### src/rtl/conv_ctrl_fsm_param_if.sv
// Host-stream and output-coordinate handshake bundle for conv_ctrl_fsm_param.
// The master modport is the controller side and the slave modport is the host/consumer side.
interface conv_ctrl_fsm_param_if;
    logic        con_valid;
    logic        con_ready;
    logic        out_valid;
    logic        out_ready;
    logic [31:0] output_x;
    logic [31:0] output_y;
    logic [31:0] output_ch;

    modport master (
        input  con_valid,
        input  out_ready,
        output con_ready,
        output out_valid,
        output output_x,
        output output_y,
        output output_ch
    );

    modport slave (
        output con_valid,
        output out_ready,
        input  con_ready,
        input  out_valid,
        input  output_x,
        input  output_y,
        input  output_ch
    );
endinterface

### src/rtl/conv_ctrl_fsm_param.sv
// Convolution loop-nest controller: group -> y -> x -> (input beats, then group_size outputs).
// Optional stall-cycle counter is built only when CTRL_FSM_STALL_CNT_EN is defined.
//
// state       | meaning
// S_IDLE      | waiting for start, all outputs quiet
// S_LOAD_K    | loading group_size kernels of KERNEL_WORDS words each
// S_PRE_I     | loading one preamble input column
// S_PRE_SHIFT | shifting a preloaded column into the window
// S_COMP      | loading the current column with MAC on every beat
// S_EMIT      | presenting group_size output coordinates
// S_ADV       | shifting the window and advancing x / y / group
module conv_ctrl_fsm_param #(
    parameter int FEATURE_MAP_WIDTH  = 64,
    parameter int FEATURE_MAP_HEIGHT = 64,
    parameter int OUTPUT_NB_CHANNELS = 32,
    parameter int CH_GROUP           = 6,
    parameter int KERNEL_WORDS       = 12,
    parameter int INPUT_WORDS        = 4,
    parameter int KERNEL_SIZE        = 3
) (
    input  logic                                clk,
    input  logic                                arst_n_in,
    input  logic                                start,
    output logic                                running,
    conv_ctrl_fsm_param_if.master               bus,
    output logic [KERNEL_WORDS-1:0]             kds_le_sel,
    output logic [$clog2(CH_GROUP)-1:0]         kds_kernel_idx,
    output logic [$clog2(INPUT_WORDS+1)-1:0]    idss_le_sel,
    output logic                                idss_shift,
    output logic                                mac_enable,
    output logic [$clog2(CH_GROUP+1)-1:0]       group_size,
    output logic [31:0]                         stall_cycles
);

    localparam int KIDX_W = $clog2(CH_GROUP);
    localparam int GS_W   = $clog2(CH_GROUP + 1);
    localparam int KW_W   = (KERNEL_WORDS > 1) ? $clog2(KERNEL_WORDS) : 1;
    localparam int IW_W   = $clog2(INPUT_WORDS + 1);
    localparam int X_W    = (FEATURE_MAP_WIDTH > 1) ? $clog2(FEATURE_MAP_WIDTH) : 1;
    localparam int Y_W    = (FEATURE_MAP_HEIGHT > 1) ? $clog2(FEATURE_MAP_HEIGHT) : 1;
    localparam int GB_W   = $clog2(OUTPUT_NB_CHANNELS + 1);
    localparam int PRE_W  = $clog2(KERNEL_SIZE);

    localparam logic [KW_W-1:0]  W_LAST   = KW_W'(KERNEL_WORDS - 1);
    localparam logic [IW_W-1:0]  IW_LAST  = IW_W'(INPUT_WORDS - 1);
    localparam logic [X_W-1:0]   X_LAST   = X_W'(FEATURE_MAP_WIDTH - 1);
    localparam logic [Y_W-1:0]   Y_LAST   = Y_W'(FEATURE_MAP_HEIGHT - 1);
    localparam logic [PRE_W-1:0] PRE_LAST = PRE_W'(KERNEL_SIZE - 2);
    localparam logic [31:0]      NB_32    = 32'(OUTPUT_NB_CHANNELS);
    localparam logic [31:0]      CG_32    = 32'(CH_GROUP);

    typedef enum logic [2:0] {
        S_IDLE,
        S_LOAD_K,
        S_PRE_I,
        S_PRE_SHIFT,
        S_COMP,
        S_EMIT,
        S_ADV
    } state_t;

    state_t            r_state;
    logic [X_W-1:0]    r_x;
    logic [Y_W-1:0]    r_y;
    logic [GB_W-1:0]   r_group_base;
    logic [KW_W-1:0]   r_w;
    logic [KIDX_W-1:0] r_k;
    logic [IW_W-1:0]   r_iw;
    logic [PRE_W-1:0]  r_pre;
    logic [KIDX_W-1:0] r_e;

    logic [31:0]       w_remaining;
    logic [GS_W-1:0]   w_group_size;
    logic [KIDX_W-1:0] w_last_slot;
    logic [31:0]       w_gb_next;
    logic              w_con_ready;
    logic              w_out_valid;
    logic              w_in_load;

    // The last group may be partial: its size is whatever channels remain.
    assign w_remaining  = NB_32 - 32'(r_group_base);
    assign w_group_size = (w_remaining >= CG_32) ? GS_W'(CH_GROUP) : GS_W'(w_remaining);
    assign w_last_slot  = KIDX_W'(w_group_size - GS_W'(1));
    assign w_gb_next    = 32'(r_group_base) + 32'(w_group_size);

    assign w_con_ready  = (r_state == S_LOAD_K) || (r_state == S_PRE_I) || (r_state == S_COMP);
    assign w_out_valid  = (r_state == S_EMIT);
    assign w_in_load    = ((r_state == S_PRE_I) || (r_state == S_COMP)) && bus.con_valid;

    assign running        = (r_state != S_IDLE);
    assign bus.con_ready  = w_con_ready;
    assign bus.out_valid  = w_out_valid;
    assign bus.output_x   = 32'(r_x);
    assign bus.output_y   = 32'(r_y);
    assign bus.output_ch  = 32'(r_group_base) + 32'(r_e);
    assign kds_le_sel     = ((r_state == S_LOAD_K) && bus.con_valid) ?
                            (KERNEL_WORDS'(1) << r_w) : '0;
    assign kds_kernel_idx = r_k;
    assign idss_le_sel    = w_in_load ? (r_iw + IW_W'(1)) : '0;
    assign idss_shift     = (r_state == S_PRE_SHIFT) || (r_state == S_ADV);
    assign mac_enable     = (r_state == S_COMP) && bus.con_valid;
    assign group_size     = w_group_size;

    always_ff @(posedge clk or negedge arst_n_in) begin
        if (!arst_n_in) begin
            r_state      <= S_IDLE;
            r_x          <= '0;
            r_y          <= '0;
            r_group_base <= '0;
            r_w          <= '0;
            r_k          <= '0;
            r_iw         <= '0;
            r_pre        <= '0;
            r_e          <= '0;
        end else begin
            case (r_state)
                S_IDLE: begin
                    if (start) begin
                        r_x          <= '0;
                        r_y          <= '0;
                        r_group_base <= '0;
                        r_w          <= '0;
                        r_k          <= '0;
                        r_iw         <= '0;
                        r_pre        <= '0;
                        r_e          <= '0;
                        r_state      <= S_LOAD_K;
                    end
                end
                S_LOAD_K: begin
                    if (bus.con_valid) begin
                        if (r_w == W_LAST) begin
                            r_w <= '0;
                            if (r_k == w_last_slot) begin
                                r_k     <= '0;
                                r_state <= S_PRE_I;
                            end else begin
                                r_k <= r_k + KIDX_W'(1);
                            end
                        end else begin
                            r_w <= r_w + KW_W'(1);
                        end
                    end
                end
                S_PRE_I: begin
                    if (bus.con_valid) begin
                        if (r_iw == IW_LAST) begin
                            r_iw    <= '0;
                            r_state <= S_PRE_SHIFT;
                        end else begin
                            r_iw <= r_iw + IW_W'(1);
                        end
                    end
                end
                S_PRE_SHIFT: begin
                    if (r_pre == PRE_LAST) begin
                        r_pre   <= '0;
                        r_state <= S_COMP;
                    end else begin
                        r_pre   <= r_pre + PRE_W'(1);
                        r_state <= S_PRE_I;
                    end
                end
                S_COMP: begin
                    if (bus.con_valid) begin
                        if (r_iw == IW_LAST) begin
                            r_iw    <= '0;
                            r_e     <= '0;
                            r_state <= S_EMIT;
                        end else begin
                            r_iw <= r_iw + IW_W'(1);
                        end
                    end
                end
                S_EMIT: begin
                    if (bus.out_ready) begin
                        if (r_e == w_last_slot) begin
                            r_e     <= '0;
                            r_state <= S_ADV;
                        end else begin
                            r_e <= r_e + KIDX_W'(1);
                        end
                    end
                end
                S_ADV: begin
                    // A new row needs the window refilled before MACs resume.
                    if (r_x != X_LAST) begin
                        r_x     <= r_x + X_W'(1);
                        r_state <= S_COMP;
                    end else if (r_y != Y_LAST) begin
                        r_x     <= '0;
                        r_y     <= r_y + Y_W'(1);
                        r_state <= S_PRE_I;
                    end else if (w_gb_next < NB_32) begin
                        r_x          <= '0;
                        r_y          <= '0;
                        r_group_base <= GB_W'(w_gb_next);
                        r_state      <= S_LOAD_K;
                    end else begin
                        r_state <= S_IDLE;
                    end
                end
                default: r_state <= S_IDLE;
            endcase
        end
    end

`ifdef CTRL_FSM_STALL_CNT_EN
    logic [31:0] r_stall_cnt;
    logic        w_stall;

    assign w_stall = (w_con_ready & ~bus.con_valid) | (w_out_valid & ~bus.out_ready);

    always_ff @(posedge clk or negedge arst_n_in) begin
        if (!arst_n_in) begin
            r_stall_cnt <= '0;
        end else if ((r_state == S_IDLE) && start) begin
            r_stall_cnt <= '0;
        end else if (w_stall && (r_stall_cnt != 32'hFFFF_FFFF)) begin
            r_stall_cnt <= r_stall_cnt + 32'd1;
        end
    end

    assign stall_cycles = r_stall_cnt;
`else
    assign stall_cycles = '0;
`endif

endmodule

### src/flat_wrapper.sv
// flat-port wrapper written by rule: the top's interface ports become plain ports
module conv_ctrl_fsm_param_flat 
#(
    parameter int FEATURE_MAP_WIDTH  = 64,
    parameter int FEATURE_MAP_HEIGHT = 64,
    parameter int OUTPUT_NB_CHANNELS = 32,
    parameter int CH_GROUP           = 6,
    parameter int KERNEL_WORDS       = 12,
    parameter int INPUT_WORDS        = 4,
    parameter int KERNEL_SIZE        = 3
)
  (clk, arst_n_in, start, running, kds_le_sel, kds_kernel_idx, idss_le_sel, idss_shift, mac_enable, group_size, stall_cycles, bus_con_valid, bus_out_ready, bus_con_ready, bus_out_valid, bus_output_x, bus_output_y, bus_output_ch);
  conv_ctrl_fsm_param_if bus_i ();
  input  logic clk;
  input  logic arst_n_in;
  input  logic start;
  output logic running;
  output logic [KERNEL_WORDS-1:0] kds_le_sel;
  output logic [$clog2(CH_GROUP)-1:0] kds_kernel_idx;
  output logic [$clog2(INPUT_WORDS+1)-1:0] idss_le_sel;
  output logic idss_shift;
  output logic mac_enable;
  output logic [$clog2(CH_GROUP+1)-1:0] group_size;
  output logic [31:0] stall_cycles;
  input wire logic [$bits(bus_i.con_valid)-1:0] bus_con_valid;
  input wire logic [$bits(bus_i.out_ready)-1:0] bus_out_ready;
  output wire logic [$bits(bus_i.con_ready)-1:0] bus_con_ready;
  output wire logic [$bits(bus_i.out_valid)-1:0] bus_out_valid;
  output wire logic [$bits(bus_i.output_x)-1:0] bus_output_x;
  output wire logic [$bits(bus_i.output_y)-1:0] bus_output_y;
  output wire logic [$bits(bus_i.output_ch)-1:0] bus_output_ch;
  assign bus_i.con_valid = bus_con_valid;
  assign bus_i.out_ready = bus_out_ready;
  assign bus_con_ready = bus_i.con_ready;
  assign bus_out_valid = bus_i.out_valid;
  assign bus_output_x = bus_i.output_x;
  assign bus_output_y = bus_i.output_y;
  assign bus_output_ch = bus_i.output_ch;
  conv_ctrl_fsm_param #(.FEATURE_MAP_WIDTH(FEATURE_MAP_WIDTH), .FEATURE_MAP_HEIGHT(FEATURE_MAP_HEIGHT), .OUTPUT_NB_CHANNELS(OUTPUT_NB_CHANNELS), .CH_GROUP(CH_GROUP), .KERNEL_WORDS(KERNEL_WORDS), .INPUT_WORDS(INPUT_WORDS), .KERNEL_SIZE(KERNEL_SIZE)) u_core (.clk(clk), .arst_n_in(arst_n_in), .start(start), .running(running), .bus(bus_i), .kds_le_sel(kds_le_sel), .kds_kernel_idx(kds_kernel_idx), .idss_le_sel(idss_le_sel), .idss_shift(idss_shift), .mac_enable(mac_enable), .group_size(group_size), .stall_cycles(stall_cycles));
endmodule
### config.mk
export PLATFORM = ihp-sg13g2
export DESIGN_NAME = conv_ctrl_fsm_param_flat
export DESIGN_NICKNAME = d
export VERILOG_FILES = /design/src/rtl/conv_ctrl_fsm_param_if.sv /design/src/rtl/conv_ctrl_fsm_param.sv /design/src/flat_wrapper.sv
export SDC_FILE = /design/constraint.sdc
export NUM_CORES = 1
export LEC_CHECK = 0
export BUFFER_PORTS_ARGS = -buffer_cell sg13g2_buf_2
export CORE_MARGIN = 18
export CORE_UTILIZATION = 50
export CTS_BUF_LIST = sg13g2_buf_2
export CTS_CLUSTER_SIZE = 6
export DETAILED_ROUTE_END_ITERATION = 8
export PLACE_DENSITY = 0.93
export SETUP_SLACK_MARGIN = 0.02
export SLEW_MARGIN = 20
export SYNTH_ARGS = -nofsm -noshare
export SYNTH_HDL_FRONTEND = slang
export SYNTH_SLANG_ARGS = --single-unit
### constraint.sdc
create_clock -name clk -period 1.8 [get_ports clk]
set_clock_uncertainty 0.1 [all_clocks]
set_input_delay 0.18 -clock clk [delete_from_list [all_inputs] [get_ports clk]]
set_output_delay 0.18 -clock clk [all_outputs]
set_load 0.01 [all_outputs]
* Word-level counts from Yosys, hierarchy flattened
Cells that the tools add are included.
Operators by class: add/sub/neg operators 11, magnitude comparators 2, equality and inequality tests 29, shift-type cells 1, mux-type cells 50, reduce and logical (&&, ||, !) cells 24
Operators by type and width (count):
- $mux W3 | 25
- $mux W6 | 9
- $pmux W6 S2 | 3
- $ge A32 B3 Y1 const B | 1
- $lt A32 B6 Y1 const B | 1
- $ne A2 B2 Y1 const B | 12
- $pmux W3 S7 | 1
- $add A6 B3 Y7 | 2
- $add A6 B1 Y6 const B | 2
- $mux W12 | 1
- $mux W4 | 3
- $ne A6 B6 Y1 const B | 2
- $pmux W3 S2 | 2
- $shl A1 B4 Y12 const A | 1
- $reduce_and A10 Y1 | 1
- $reduce_and A5 Y1 | 2
- $add A3 B1 Y3 const B | 3
- $eq A3 B2 Y1 const B | 3
- $eq A3 B3 Y1 const B | 3
- $pmux W3 S3 | 1
- $reduce_and A3 Y1 | 3
- $pmux W4 S2 | 1
- $reduce_and A4 Y1 | 2
- $reduce_bool A2 Y1 | 4
- 20 further kinds | 29
Word-level totals: register bits after elaboration 36, input port bits 5, output and inout port bits 154

* Logic depth before layout (Yosys ltp)
Gate-level depths: netlist of the first run.
depth in word-level cells 9, mapped depth 10, gate-level depth less buffers 7

* Worst setup path after synthesis of the first run
OpenSTA, ideal clock, no wires.
path kind register to register, start register u_core.r_group_base[3], end register u_core.r_state[0], setup time 0.119 ns, data arrival time 1.210 ns, required time 1.581 ns, setup slack 0.370 ns, cell stages (with the launch flop) 8, period minus slack after synthesis 1.430 ns, cell sequence dfrbpq_1 > nand2_1 > nor4_1 > xnor2_1 > nor4_2 > nor2_2 > nand2b_1 > mux2_1
Between the ends: cells in the longest elaborated chain, start to end 9
RTL lines:
- from (decl) | line conv_ctrl_fsm_param.sv:65 | logic [GB_W-1:0] r_group_base;
- from (signal assigned) | line conv_ctrl_fsm_param.sv:197 | r_group_base <= GB_W'(w_gb_next);
- $sub A6 B6 Y7 * | line conv_ctrl_fsm_param.sv:81 | assign w_remaining = NB_32 - 32'(r_group_base);
- $ge A32 B3 Y1 * | line conv_ctrl_fsm_param.sv:82 | assign w_group_size = (w_remaining >= CG_32) ? GS_W'(CH_GROUP) : GS_W'(w_remaining);
- $mux W3 * | line conv_ctrl_fsm_param.sv:82
- named net group_size[0] | line flat_wrapper.sv:23 | output logic [$clog2(CH_GROUP+1)-1:0] group_size;
- $add A6 B3 Y7 | line conv_ctrl_fsm_param.sv:84 | assign w_gb_next = 32'(r_group_base) + 32'(w_group_size);
- $lt A32 B6 Y1 | line conv_ctrl_fsm_param.sv:194 | end else if (w_gb_next < NB_32) begin
- $mux W1 | line conv_ctrl_fsm_param.sv:194
- $mux W3 | line conv_ctrl_fsm_param.sv:190 | end else if (r_y != Y_LAST) begin
- $mux W3 | line conv_ctrl_fsm_param.sv:187 | if (r_x != X_LAST) begin
- $pmux W3 S7 | line conv_ctrl_fsm_param.sv:116 | case (r_state)
- to (signal assigned) | line conv_ctrl_fsm_param.sv:189 | r_state <= S_COMP;
- to (signal assigned) | line conv_ctrl_fsm_param.sv:193 | r_state <= S_PRE_I;
- to (signal assigned) | line conv_ctrl_fsm_param.sv:198 | r_state <= S_LOAD_K;
- to (decl) | line conv_ctrl_fsm_param.sv:62 | state_t r_state;
Mark *: on every way through the listed nets, which the timed path passes. The rest lies on a longest branch. A chain may end at the register's enable or synchronous reset.

* Worst setup path in the final report of the first run
start register u_core.r_state[0], end output kds_le_sel[0]
Between the ends: cells in the longest elaborated chain, start to end 3
RTL lines:
- from (signal assigned) | line conv_ctrl_fsm_param.sv:106 | r_state <= S_IDLE;
- from (signal assigned) | line conv_ctrl_fsm_param.sv:127 | r_state <= S_LOAD_K;
- from (signal assigned) | line conv_ctrl_fsm_param.sv:136 | r_state <= S_PRE_I;
- $eq A3 B1 Y1 | line conv_ctrl_fsm_param.sv:96 | assign kds_le_sel = ((r_state == S_LOAD_K) && bus.con_valid) ?
- $logic_and A1 B1 Y1 | line conv_ctrl_fsm_param.sv:96
- $mux W12 | line conv_ctrl_fsm_param.sv:96
- to (decl) | line flat_wrapper.sv:18 | output logic [KERNEL_WORDS-1:0] kds_le_sel;
No other way between the ends.

==> summary.md, run 1 <==
| Metric | Value |
|---|---|
| Max-fanout violation count | 0 |
| Syn Inst Count | 425 |
| Synthesized cell area | 5160 µm² |
| Io pins | 159 |
| Minimum clock period | ~1.7 ns |
| First-pass GRT wire length | ~18000 µm |
| WL/cell | 23.7 µm |
| Final slew viol count | 0 |
| FP Rows | 26 |
| Initial Util | ~52% |
| R2r setup slk | 0.25 ns |
| Max cap viols | 0 |
| Fin crit share | 92.2% |
| Final WS setup | between 0.1 and 0.15 ns |
| CP Max Fanout | 6 |
| Synth cell types | 35 |
| Max Fclk | 0.602 GHz |
| Type of the worst min-delay path | input pin to asynchronous set/reset pin |
| Setup-failing EPs final | 0 |
| Most common cell after layout, fill and taps aside | tielo |
| Port bufs | 49 |
| Core area | ~10000 µm² |
| Area growth syn-to-layout | 11.9% |
| Clock tree buffer depth | 2 |
| Die H | 138 µm |
| Die ar. | about 19000 µm² |
| Initial DRC count | 182 |
| Run status | completed |
| Hpwl dp | 10000 µm |
| TritonCTS clock tree | built |
| Synth Flop Type | dfrbpq_1 |
| Detail Route Antenna Nets | 0 |
| Synthesis-stage register bit count | 36 |
| Drt pass-1 iters | 4 |
| Antenna diode count | 0 |
| Worst rel slew slack | 89.3% |
| Largest net degree at the start of global routing | 9 |
| Worst Reg2Reg Path Length in Cells | 7 |
| CP Class | flop to primary output |
| Die width | 138 µm |
| Post-route DRC | 0 |
| Register area share after synthesis | 34.2% |
| Total CTS buffers | 9 |
| FF-to-FF Start | u_core.r_x[1] |
| Critical Path End Type | primary output |
| Reg clk slew, reported paths | 0.06 ns |
| Share of layout cells above drive strength 1 | between 10 and 15% |
| Worst setup SP type | flop |
| Worst-margin pin slew | 0.268 ns |
| Fin util | 58.1% |
| Via density | 5.38 |
| Vias | 2697 |
| WP data arrival | 1.38 ns |
| Final net count | 504 |
| Synth warn | 1 |
| Final Cell Area | 5780 µm² |
| Placer congestion estimate | 0.596 |
| Tap Count | 0 |
| Critical Path End | kds_le_sel[0] |
| CP Launch Point | u_core.r_state[0] |
| Root buf cell | buf_2 |
| Worst Path Required | 1.52 ns |
| Placed Area | 5640 µm² |
| Tot GR Track Use | around 8.4% |
| R2r endpoint | u_core.r_y[2] |
| Total grt overflow | 0 |
| Syn_area_per_cell | 12.2 µm² |
| Final number of hold-violating endpoints | 0 |
| Setup Slack @ Placement | 0.278 ns |
| CTS Sinks | 36 |
| Vias in the first global route | 2632 |
| Initial antenna violation count | 0 |
| Peak supply drop | between 6 and 7 mV |
| H-tree depth | 3 |
| P per Cell Area | 445 nW/µm² |
| RSZ-0062 raised after global routing | no |
| Most frequent cells in the layout | tielo, buf_2, nor2_1 |
| WL final | 11900 µm |
| Overall Power | roughly 2.6 mW |
| Setup TNS | 0 ns |
| Leak | 283 nW |
| Clk Latency, worst-skew pair | 0.25 ns |
cell usage after synthesis (2+ instances only):
library cell / instances / share of area [%]
a21o_1: 5 / 1.2
a21oi_1: 23 / 4.0
a21oi_2: 2 / 0.56
a22oi_1: 2 / 0.42
and2_1: 9 / 1.6
and3_1: 4 / 0.98
and4_1: 2 / 0.56
buf_1: 116 / 16
buf_4: 3 / 0.84
dfrbpq_1: 36 / 34
inv_1: 18 / 1.9
mux2_1: 2 / 0.70
nand2_1: 29 / 4.1
nand2b_1: 9 / 1.6
nand3_1: 20 / 3.5
nand3b_1: 8 / 2.0
nand4_1: 3 / 0.63
nor2_1: 40 / 5.6
nor2_2: 3 / 0.63
nor2b_1: 6 / 1.1
nor3_1: 15 / 2.6
o21ai_1: 39 / 6.9
or2_1: 4 / 0.70
or3_1: 2 / 0.49
xnor2_1: 10 / 2.8
xor2_1: 6 / 1.7
final cells by class:
type / count / area, µm²
fillers: 559 / 4170
multi-input cells: 249 / 2380
flip-flops and latches: 36 / 1760
tie cells: 109 / 791
repair buffers: 76 / 640
inverters: 18 / 98.0
clock buffers: 9 / 81.6
clock inverters: 4 / 21.8
worst max-delay path: stages (launching register included):
cell      delay (ns)
dfrbpq_1        0.23
nor2b_2         0.16
nor2b_2         0.20
nand2_2         0.12
or3_1           0.19
nor3_1          0.11
buf_2           0.12
power breakdown:
part | internal (mW) | switching (mW)
clock network | 0.105 | 0.181
registers | 1.27 | 0.102
logic | 0.353 | 0.566
total | 1.72 | 0.848
metal layers:
metal / track usage [%] / wire length [µm] / vias to the layer above
Metal1: - / - / 1364
Metal2: 21.5 / 5850 / 1210
Metal3: 12.8 / 5310 / 121
Metal4: 0.220 / 714 / 2
Metal5: 0 / 1 / -
sequential cells by signal (all words and copies together), names as in the netlist:
register / cells
u_core.r_iw: 3
u_core.r_x: 6
u_core.r_state: 3
u_core.r_group_base: 6
u_core.r_w: 4
u_core.r_y: 6
u_core.r_pre: 2
u_core.r_e: 3
u_core.kds_kernel_idx: 3
per-stage QoR:
step	hold slack (ns)	cells
2_1_floorplan	0.165	533
3_3_place_gp	0.178	484
3_5_place_dp	0.197	484
4_1_cts	0.0359	497
5_1_grt	0.0149	501
6_report	0.0470	501
what timing repair did:
item	in CTS	in global routing
gates resized for setup	0	2
setup buffers	0	4
pin swaps	1	2
endpoints found under the setup margin	1	9
hold buffers	0	0
worst min path at each step:
stage / from / end / depth (start not counted)
floorplan: u_core.r_pre[1] / u_core.r_pre[1] / 2
finish: arst_n_in / u_core.r_x[3] / 1
detailed placement: u_core.r_iw[2] / u_core.r_iw[2] / 1
CTS: arst_n_in / u_core.r_x[3] / 1
global placement: u_core.r_pre[1] / u_core.r_state[2] / 1
global route: arst_n_in / u_core.r_x[3] / 1
cell families (layout without fill, tap and decap cells):
| family | Yosys count | count (layout) | synth area share, % |
|---|---|---|---|
| compound gates | 71 | 71 | 13.1 |
| xor+xnor | 16 | 16 | 4.50 |
| buf+inv | 139 | 107 | 19.7 |
| flops | 36 | 36 | 34.2 |
| mux | 2 | 2 | 0.703 |
| other cells | 1 | 109 | 0.141 |
| simple gates | 160 | 160 | 27.7 |
(Power assumes the default switching activity.)
==> inputs of run 2 (changes only) <==
Settings changed: BUFFER_PORTS_ARGS -buffer_cell sg13g2_buf_2 to -buffer_cell sg13g2_buf_4, CORE_ASPECT_RATIO set to 0.6.
==> summary.md, run 2 (synthesized netlist as in run 1, its figures left out) <==
| Metric | Value |
|---|---|
| CP Max Fanout | 8 (+2) |
| Placed Area | 5890 µm² (+4.4%) |
| Port bufs | 49 (unchanged) |
| Area growth syn-to-layout | 17.1% |
| Core area | 9870 µm² (-0.84%) |
| CP Class | flop to primary output |
| Initial Util | 52.3% (+0.44 points) |
| Initial DRC count | 222 (+22%) |
| Die width | 167 µm (+21%) |
| Leak | 262 nW (-7.2%) |
| Total grt overflow | 0 (unchanged) |
| Setup-failing EPs final | 0 (unchanged) |
| CTS Sinks | 36 (unchanged) |
| Final slew viol count | 0 (unchanged) |
| Via density | 5.20 (-3.4%) |
| Final number of hold-violating endpoints | 0 (unchanged) |
| H-tree depth | 3 (unchanged) |
| First-pass GRT wire length | 18100 µm (+0.52%) |
| Minimum clock period | 1.64 ns (-0.0170 ns) |
| Reg clk slew, reported paths | 0.06 ns (about the same) |
| Die ar. | 19200 µm² (+1.3%) |
| Largest net degree at the start of global routing | 9 (unchanged) |
| Total CTS buffers | 9 (unchanged) |
| Clock tree buffer depth | 2 (unchanged) |
| Non-Filler Instances | 498 (-0.60%) |
| FP Rows | 20 (-23%) |
| Regs by FF count | u_core.r_group_base x6, u_core.r_x x6, u_core.r_y x6 |
| Worst rel slew slack | 86.0% (-3.4 points) |
| Max-fanout violation count | 0 (unchanged) |
| WL final | 12100 µm (+1.8%) |
| Max cap viols | 0 (unchanged) |
| Type of the worst min-delay path | input pin to flop |
| Most frequent cells in the layout | tielo, buf_4, nor2_1 |
| Post-route DRC | 0 (unchanged) |
| Die H | 115 µm (-17%) |
| Most common cell after layout, fill and taps aside | tielo |
| Root buf cell | buf_2 |
| Initial antenna violation count | 0 (unchanged) |
| Run status | completed |
| Clk Latency, worst-skew pair | 0.25 ns (about the same) |
| Tot GR Track Use | 8.42% (+0.064 points) |
| Placed cells | 481 (-0.62%) |
| Worst-margin pin slew | 0.352 ns (+0.0847 ns) |
| WP data arrival | 1.36 ns (-0.02 ns) |
| Worst setup SP type | flop |
| Share of layout cells above drive strength 1 | 14.7% (+0.89 points) |
| Final net count | 501 (-0.60%) |
| Peak supply drop | 5.01 mV (-20%) |
| Hpwl dp | 10200 µm (+2.0%) |
| WL/cell | 24.3 µm (+2.4%) |
| Vias in the first global route | 2676 (+1.7%) |
| Max Fclk | 0.609 GHz (+1.0%) |
| RSZ-0062 raised after global routing | no |
| TritonCTS clock tree | built |
| Final Cell Area | 6050 µm² (+4.6%) |
| Io pins | 159 (unchanged) |
| Critical Path End Type | primary output |
| Multi-input gate area | 2390 µm² (+0.23%) |
| Fillcell total | 563 (+0.72%) |
| Fin crit share | 91.3% (-0.94 points) |
| Detail Route Antenna Nets | 0 (unchanged) |
| Placer congestion estimate | 0.563 (-5.5%) |
| Drt pass-1 iters | 4 (unchanged) |
| P per Cell Area | 435 nW/µm² (-2.2%) |
| Vias | 2590 (-4.0%) |
| Worst Path Required | 1.52 ns (about the same) |
| Setup TNS | 0 ns (unchanged) |
| Antenna diode count | 0 (unchanged) |
| Register area | 1770 µm² (+0.10%) |
| Tap Count | 0 (unchanged) |
[run 2: power by group]
group | switching (mW) | internal [mW]
Sequential | 0.110 | 1.27
Combinational | 0.566 | 0.404
Clock | 0.178 | 0.105
[run 2: what timing repair did]
item / 4_1_cts / 5_1_grt
setup buffers: 1 / 2
hold endpoints to repair: 0 / 2
setup endpoints to repair: 3 / 13
gates resized for setup: 1 / 4
gates cloned: 0 / 0
pin swaps: 1 / 0
hold buffers: 0 / 1
[run 2: layout make-up]
class / instances / area share (%)
multi-input combinational: 249 / 39.5
clock buffer: 9 / 1.35
tie: 109 / 13.1
inverter: 18 / 1.62
clock inverter: 4 / 0.360
sequential: 36 / 29.2
timing repair buffer: 73 / 14.9
[run 2: metrics by stage]
step	util (%)	total power [mW]	hold WS (ns)	setup slack (ns)
2_1_floorplan	-	2.05	0.165	0.370
3_3_place_gp	59.7	2.27	0.182	0.318
3_5_place_dp	59.7	2.31	0.191	0.268
4_1_cts	60.8	2.59	0.0238	0.0745
5_1_grt	61.3	2.79	0.115	0.0393
6_report	61.3	2.63	0.136	0.157
[run 2: worst max-delay path, cell delays in order (launching register included)]
cell and delay [ns]:
dfrbpq_1 0.26, buf_2 0.16, buf_1 0.15, xor2_1 0.13
nand3b_1 0.16, nor2_1 0.13, buf_4 0.13
[run 2: metal layers]
layer | GRT usage (%) | wire length, µm | vias to the layer above
Metal5 | 0 | 0 | -
Metal4 | 0.0506 | 220 | 0
Metal3 | 14.4 | 5680 | 52
Metal2 | 20.1 | 6190 | 1185
Metal1 | - | - | 1353
[run 2: path summary, 6_finish.rpt]
| check | start | endpoint | slack, ns | cells past startpoint |
|---|---|---|---|---|
| worst max-delay path | u_core.r_state[2] | idss_le_sel[1] | 0.16 | 6 |
| worst min-delay path | start | u_core.r_pre[1] | 0.14 | 4 |
| worst max register to register | u_core.r_x[1] | u_core.r_y[2] | 0.21 | 7 |
| worst min register to register | u_core.r_pre[1] | u_core.r_pre[1] | 0.21 | 2 |
| max in group asynchronous | arst_n_in | u_core.r_x[5] | 0.71 | 4 |
| min in group asynchronous | arst_n_in | u_core.r_e[2] | 0.41 | 2 |
==> inputs of run 3 (changes only) <==
Settings changed: ABC_AREA set to 1, CORE_UTILIZATION 50 to 49, PLACE_DENSITY 0.93 to 0.92.
==> summary.md, run 3 <==
| Metric | Value |
|---|---|
| Initial Util | 51.0% (-1.3 points) |
| Synthesis-stage register bit count | 36 (unchanged) |
| Tot GR Track Use | 8.12% (-0.29 points) |
| Syn_area_per_cell | 11.5 µm² (-5.4%) |
| WL/cell | 23.5 µm (-3.3%) |
| Count leader, synth | buf_1 |
| Minimum clock period | 1.75 ns (+0.106 ns) |
| Area growth syn-to-layout | 19.9% |
| Synth warn | 1 (unchanged) |
| Post-synthesis mux area share | 0% (-0.70 points) |
| Io pins | 159 (unchanged) |
| RSZ-0062 raised after global routing | yes |
| Total CTS buffers | 9 (unchanged) |
| Core area | 9830 µm² (-0.37%) |
| Synth top area cells | dfrbpq_1, buf_1, nand2_1 |
| Initial antenna violation count | 0 (unchanged) |
| Die width | 167 µm (-0.37%) |
| Reg clk slew, reported paths | 0.06 ns (about the same) |
| Total grt overflow | 0 (unchanged) |
| WHS | 0.0456 ns (-0.0908 ns) |
| CP Max Fanout | 5 (-3) |
| Type of the worst min-delay path | input pin to asynchronous set/reset pin |
| Port bufs | 49 (unchanged) |
| WL Metal3 | 5280 µm (-7.2%) |
| Via density | 5.12 (-1.6%) |
| Most common cell after layout, fill and taps aside | tielo |
| Placer congestion estimate | 0.598 (+6.2%) |
| H-tree depth | 3 (unchanged) |
| Share of layout cells above drive strength 1 | 19.1% (+4.5 points) |
| Max Fclk | 0.572 GHz (-6.0%) |
| Vias in the first global route | 2629 (-1.8%) |
| TritonCTS clock tree | built |
| Final slew viol count | 0 (unchanged) |
| Post-route DRC | 0 (unchanged) |
| Most instantiated cells after synthesis | buf_1, nand2_1, inv_1, nor2_1, dfrbpq_1 |
| Die H | 114 µm (-0.32%) |
| Largest net degree at the start of global routing | 9 (unchanged) |
| Run status | completed |
| Wire length on Metal2 | 6370 µm (+2.8%) |
| Placed Area | 5720 µm² (-2.8%) |
| P per Cell Area | 514 nW/µm² (+18%) |
| Final net count | 520 (+3.8%) |
| XOR/XNOR share of the synthesized area | 3.76% (-0.73 points) |
| FP Rows | 20 (unchanged) |
| WP data arrival | 1.47 ns (+0.11 ns) |
| Setup-failing EPs final | 0 (unchanged) |
| Length of routed Metal4 wiring | 475 µm (+120%) |
| WL final | 12100 µm (+0.39%) |
| Final number of hold-violating endpoints | 0 (unchanged) |
| Tap Count | 0 (unchanged) |
| Worst rel slew slack | 90.1% (+4.1 points) |
| Initial DRC count | 179 (-19%) |
| First-pass GRT wire length | 17700 µm (-2.7%) |
| Hold-fix buffers, CTS | 0 (unchanged) |
| Placed cells | 489 (+1.7%) |
| Die ar. | 19000 µm² (-0.69%) |
| Worst setup SP type | flop |
| Max cap viols | 0 (unchanged) |
| Regs by FF count | u_core.r_group_base x6, u_core.r_x x6, u_core.r_y x6 |
| Antenna diode count | 0 (unchanged) |
| Fillcell total | 541 (-3.9%) |
| Largest family of logic cells by synthesized area | simple AND/OR/NAND/NOR gates |
| Worst path max stage delay | 0.22 ns (-0.04 ns) |
| Clk Latency, worst-skew pair | 0.25 ns (about the same) |
| Critical Path, Cell by Cell | inv_1 -> nand2_2 -> nor2_2 -> inv_1 -> nor2_2 -> inv_1 -> nor2_2 -> nand2_2 -> nor3_1 -> buf_4 |
| Syn Inst Count | 436 (+2.6%) |
| Fin util | 61.1% (-0.14 points) |
| Final Cell Area | 6010 µm² (-0.60%) |
| Synthesized cell area | 5010 µm² (-2.9%) |
| Synth area leader | dfrbpq_1 |
| Multi-input gate area | 2140 µm² (-11%) |
| Register area | 1780 µm² (+0.62%) |
| Vias | 2646 (+2.2%) |
| Drt pass-1 iters | 6 (+2) |
| Critical Path End Type | primary output |
| Detail Route Antenna Nets | 0 (unchanged) |
| Yosys top cell area share | 35.2% (+1.0 points) |
| Peak supply drop | 6.97 mV (+39%) |
| Non-Filler Instances | 517 (+3.8%) |
| CP Class | flop to primary output |
| CTS Sinks | 36 (unchanged) |
| Leak | 268 nW (+2.2%) |
| Register area share after synthesis | 35.2% (+1.0 points) |
| Simple-gate share of the synthesized area | 28.0% (+0.33 points) |
| Clock tree buffer depth | 2 (unchanged) |
| Hpwl dp | 10000 µm (-1.6%) |
| Worst-margin pin slew | 0.249 ns (-0.103 ns) |
| Worst path slowest cell | dfrbpq_2 |
| Most frequent cells in the layout | tielo, inv_1, nand2_1 |
| Synth Flop Type | dfrbpq_1 |
| Fin crit share | 97.1% (+5.9 points) |
| Root buf cell | buf_2 |
| Max-fanout violation count | 0 (unchanged) |
| Worst Path Required | 1.52 ns (about the same) |
| Synth cell types | 28 (-20%) |
| Compound-Gate Fraction of Synth Area | 9.63% (-3.5 points) |
| Highest Signal Layer | Metal5 |
## run 3: cell families (layout without fill, tap and decap cells)
| kind of cell | count (synthesis) | in the layout |
|---|---|---|
| AND/OR/NAND/NOR | 167 | 167 |
| flip-flops | 36 | 36 |
| buffers and inverters | 168 | 141 |
| AO/OA/AOI/OAI | 51 | 51 |
| other | 1 | 109 |
| XOR/XNOR | 13 | 13 |
## run 3: critical path: cells and delay by family, from the launching register on
family                 cells  cell delay, ns
AND/OR/NAND/NOR            6            0.63
buffers and inverters      4            0.37
flip-flops                 1            0.22
## run 3: where the power goes
part / internal [mW] / switching [mW] / total (mW)
clock network: 0.105 / 0.189 / 0.294
registers: 1.37 / 0.156 / 1.53
logic: 0.487 / 0.784 / 1.27
total: 1.96 / 1.13 / 3.09
## run 3: stage by stage
stage,setup WS (ns),setup TNS (ns),power (mW)
floorplan,0.398,0,2.31
CTS,0.00926,0,3.00
detailed placement,0.150,0,2.70
global placement,0.239,0,2.63
global route,-0.0432,-0.107,3.30
finish,0.0516,0,3.09
## run 3: area by class of cell
type	count	area share (%)
clock buffer	9	1.36
clock inverter	4	0.362
inverter	52	4.86
multi-input combinational	231	35.5
sequential	36	29.6
tie	109	13.2
timing repair buffer	76	15.2
## run 3: final timing paths
check	start	to	slack [ns]	cells after the start
setup / recovery	u_core.r_state[1]	kds_le_sel[6]	0.05	10
hold / removal	arst_n_in	u_core.kds_kernel_idx[2]	0.05	1
hold reg to reg	u_core.r_pre[1]	u_core.r_pre[1]	0.19	2
max in group asynchronous	arst_n_in	u_core.r_iw[0]	1.12	3
setup reg to reg	u_core.r_group_base[1]	u_core.r_state[1]	0.11	11
min in group clk	bus_con_valid	u_core.r_iw[2]	0.16	4
## run 3: routing by layer
layer / vias to the layer above / GRT usage [%]
Metal1: 1346 / -
Metal2: 1195 / 19.8
Metal3: 103 / 13.5
Metal4: 2 / 0.178
Metal5: - / 0
## run 3: timing repair
item                                    CTS  global route
resized for setup                         4            13
endpoints found under the setup margin    9            24
setup buffers                             3            12
pin swaps                                 4             4
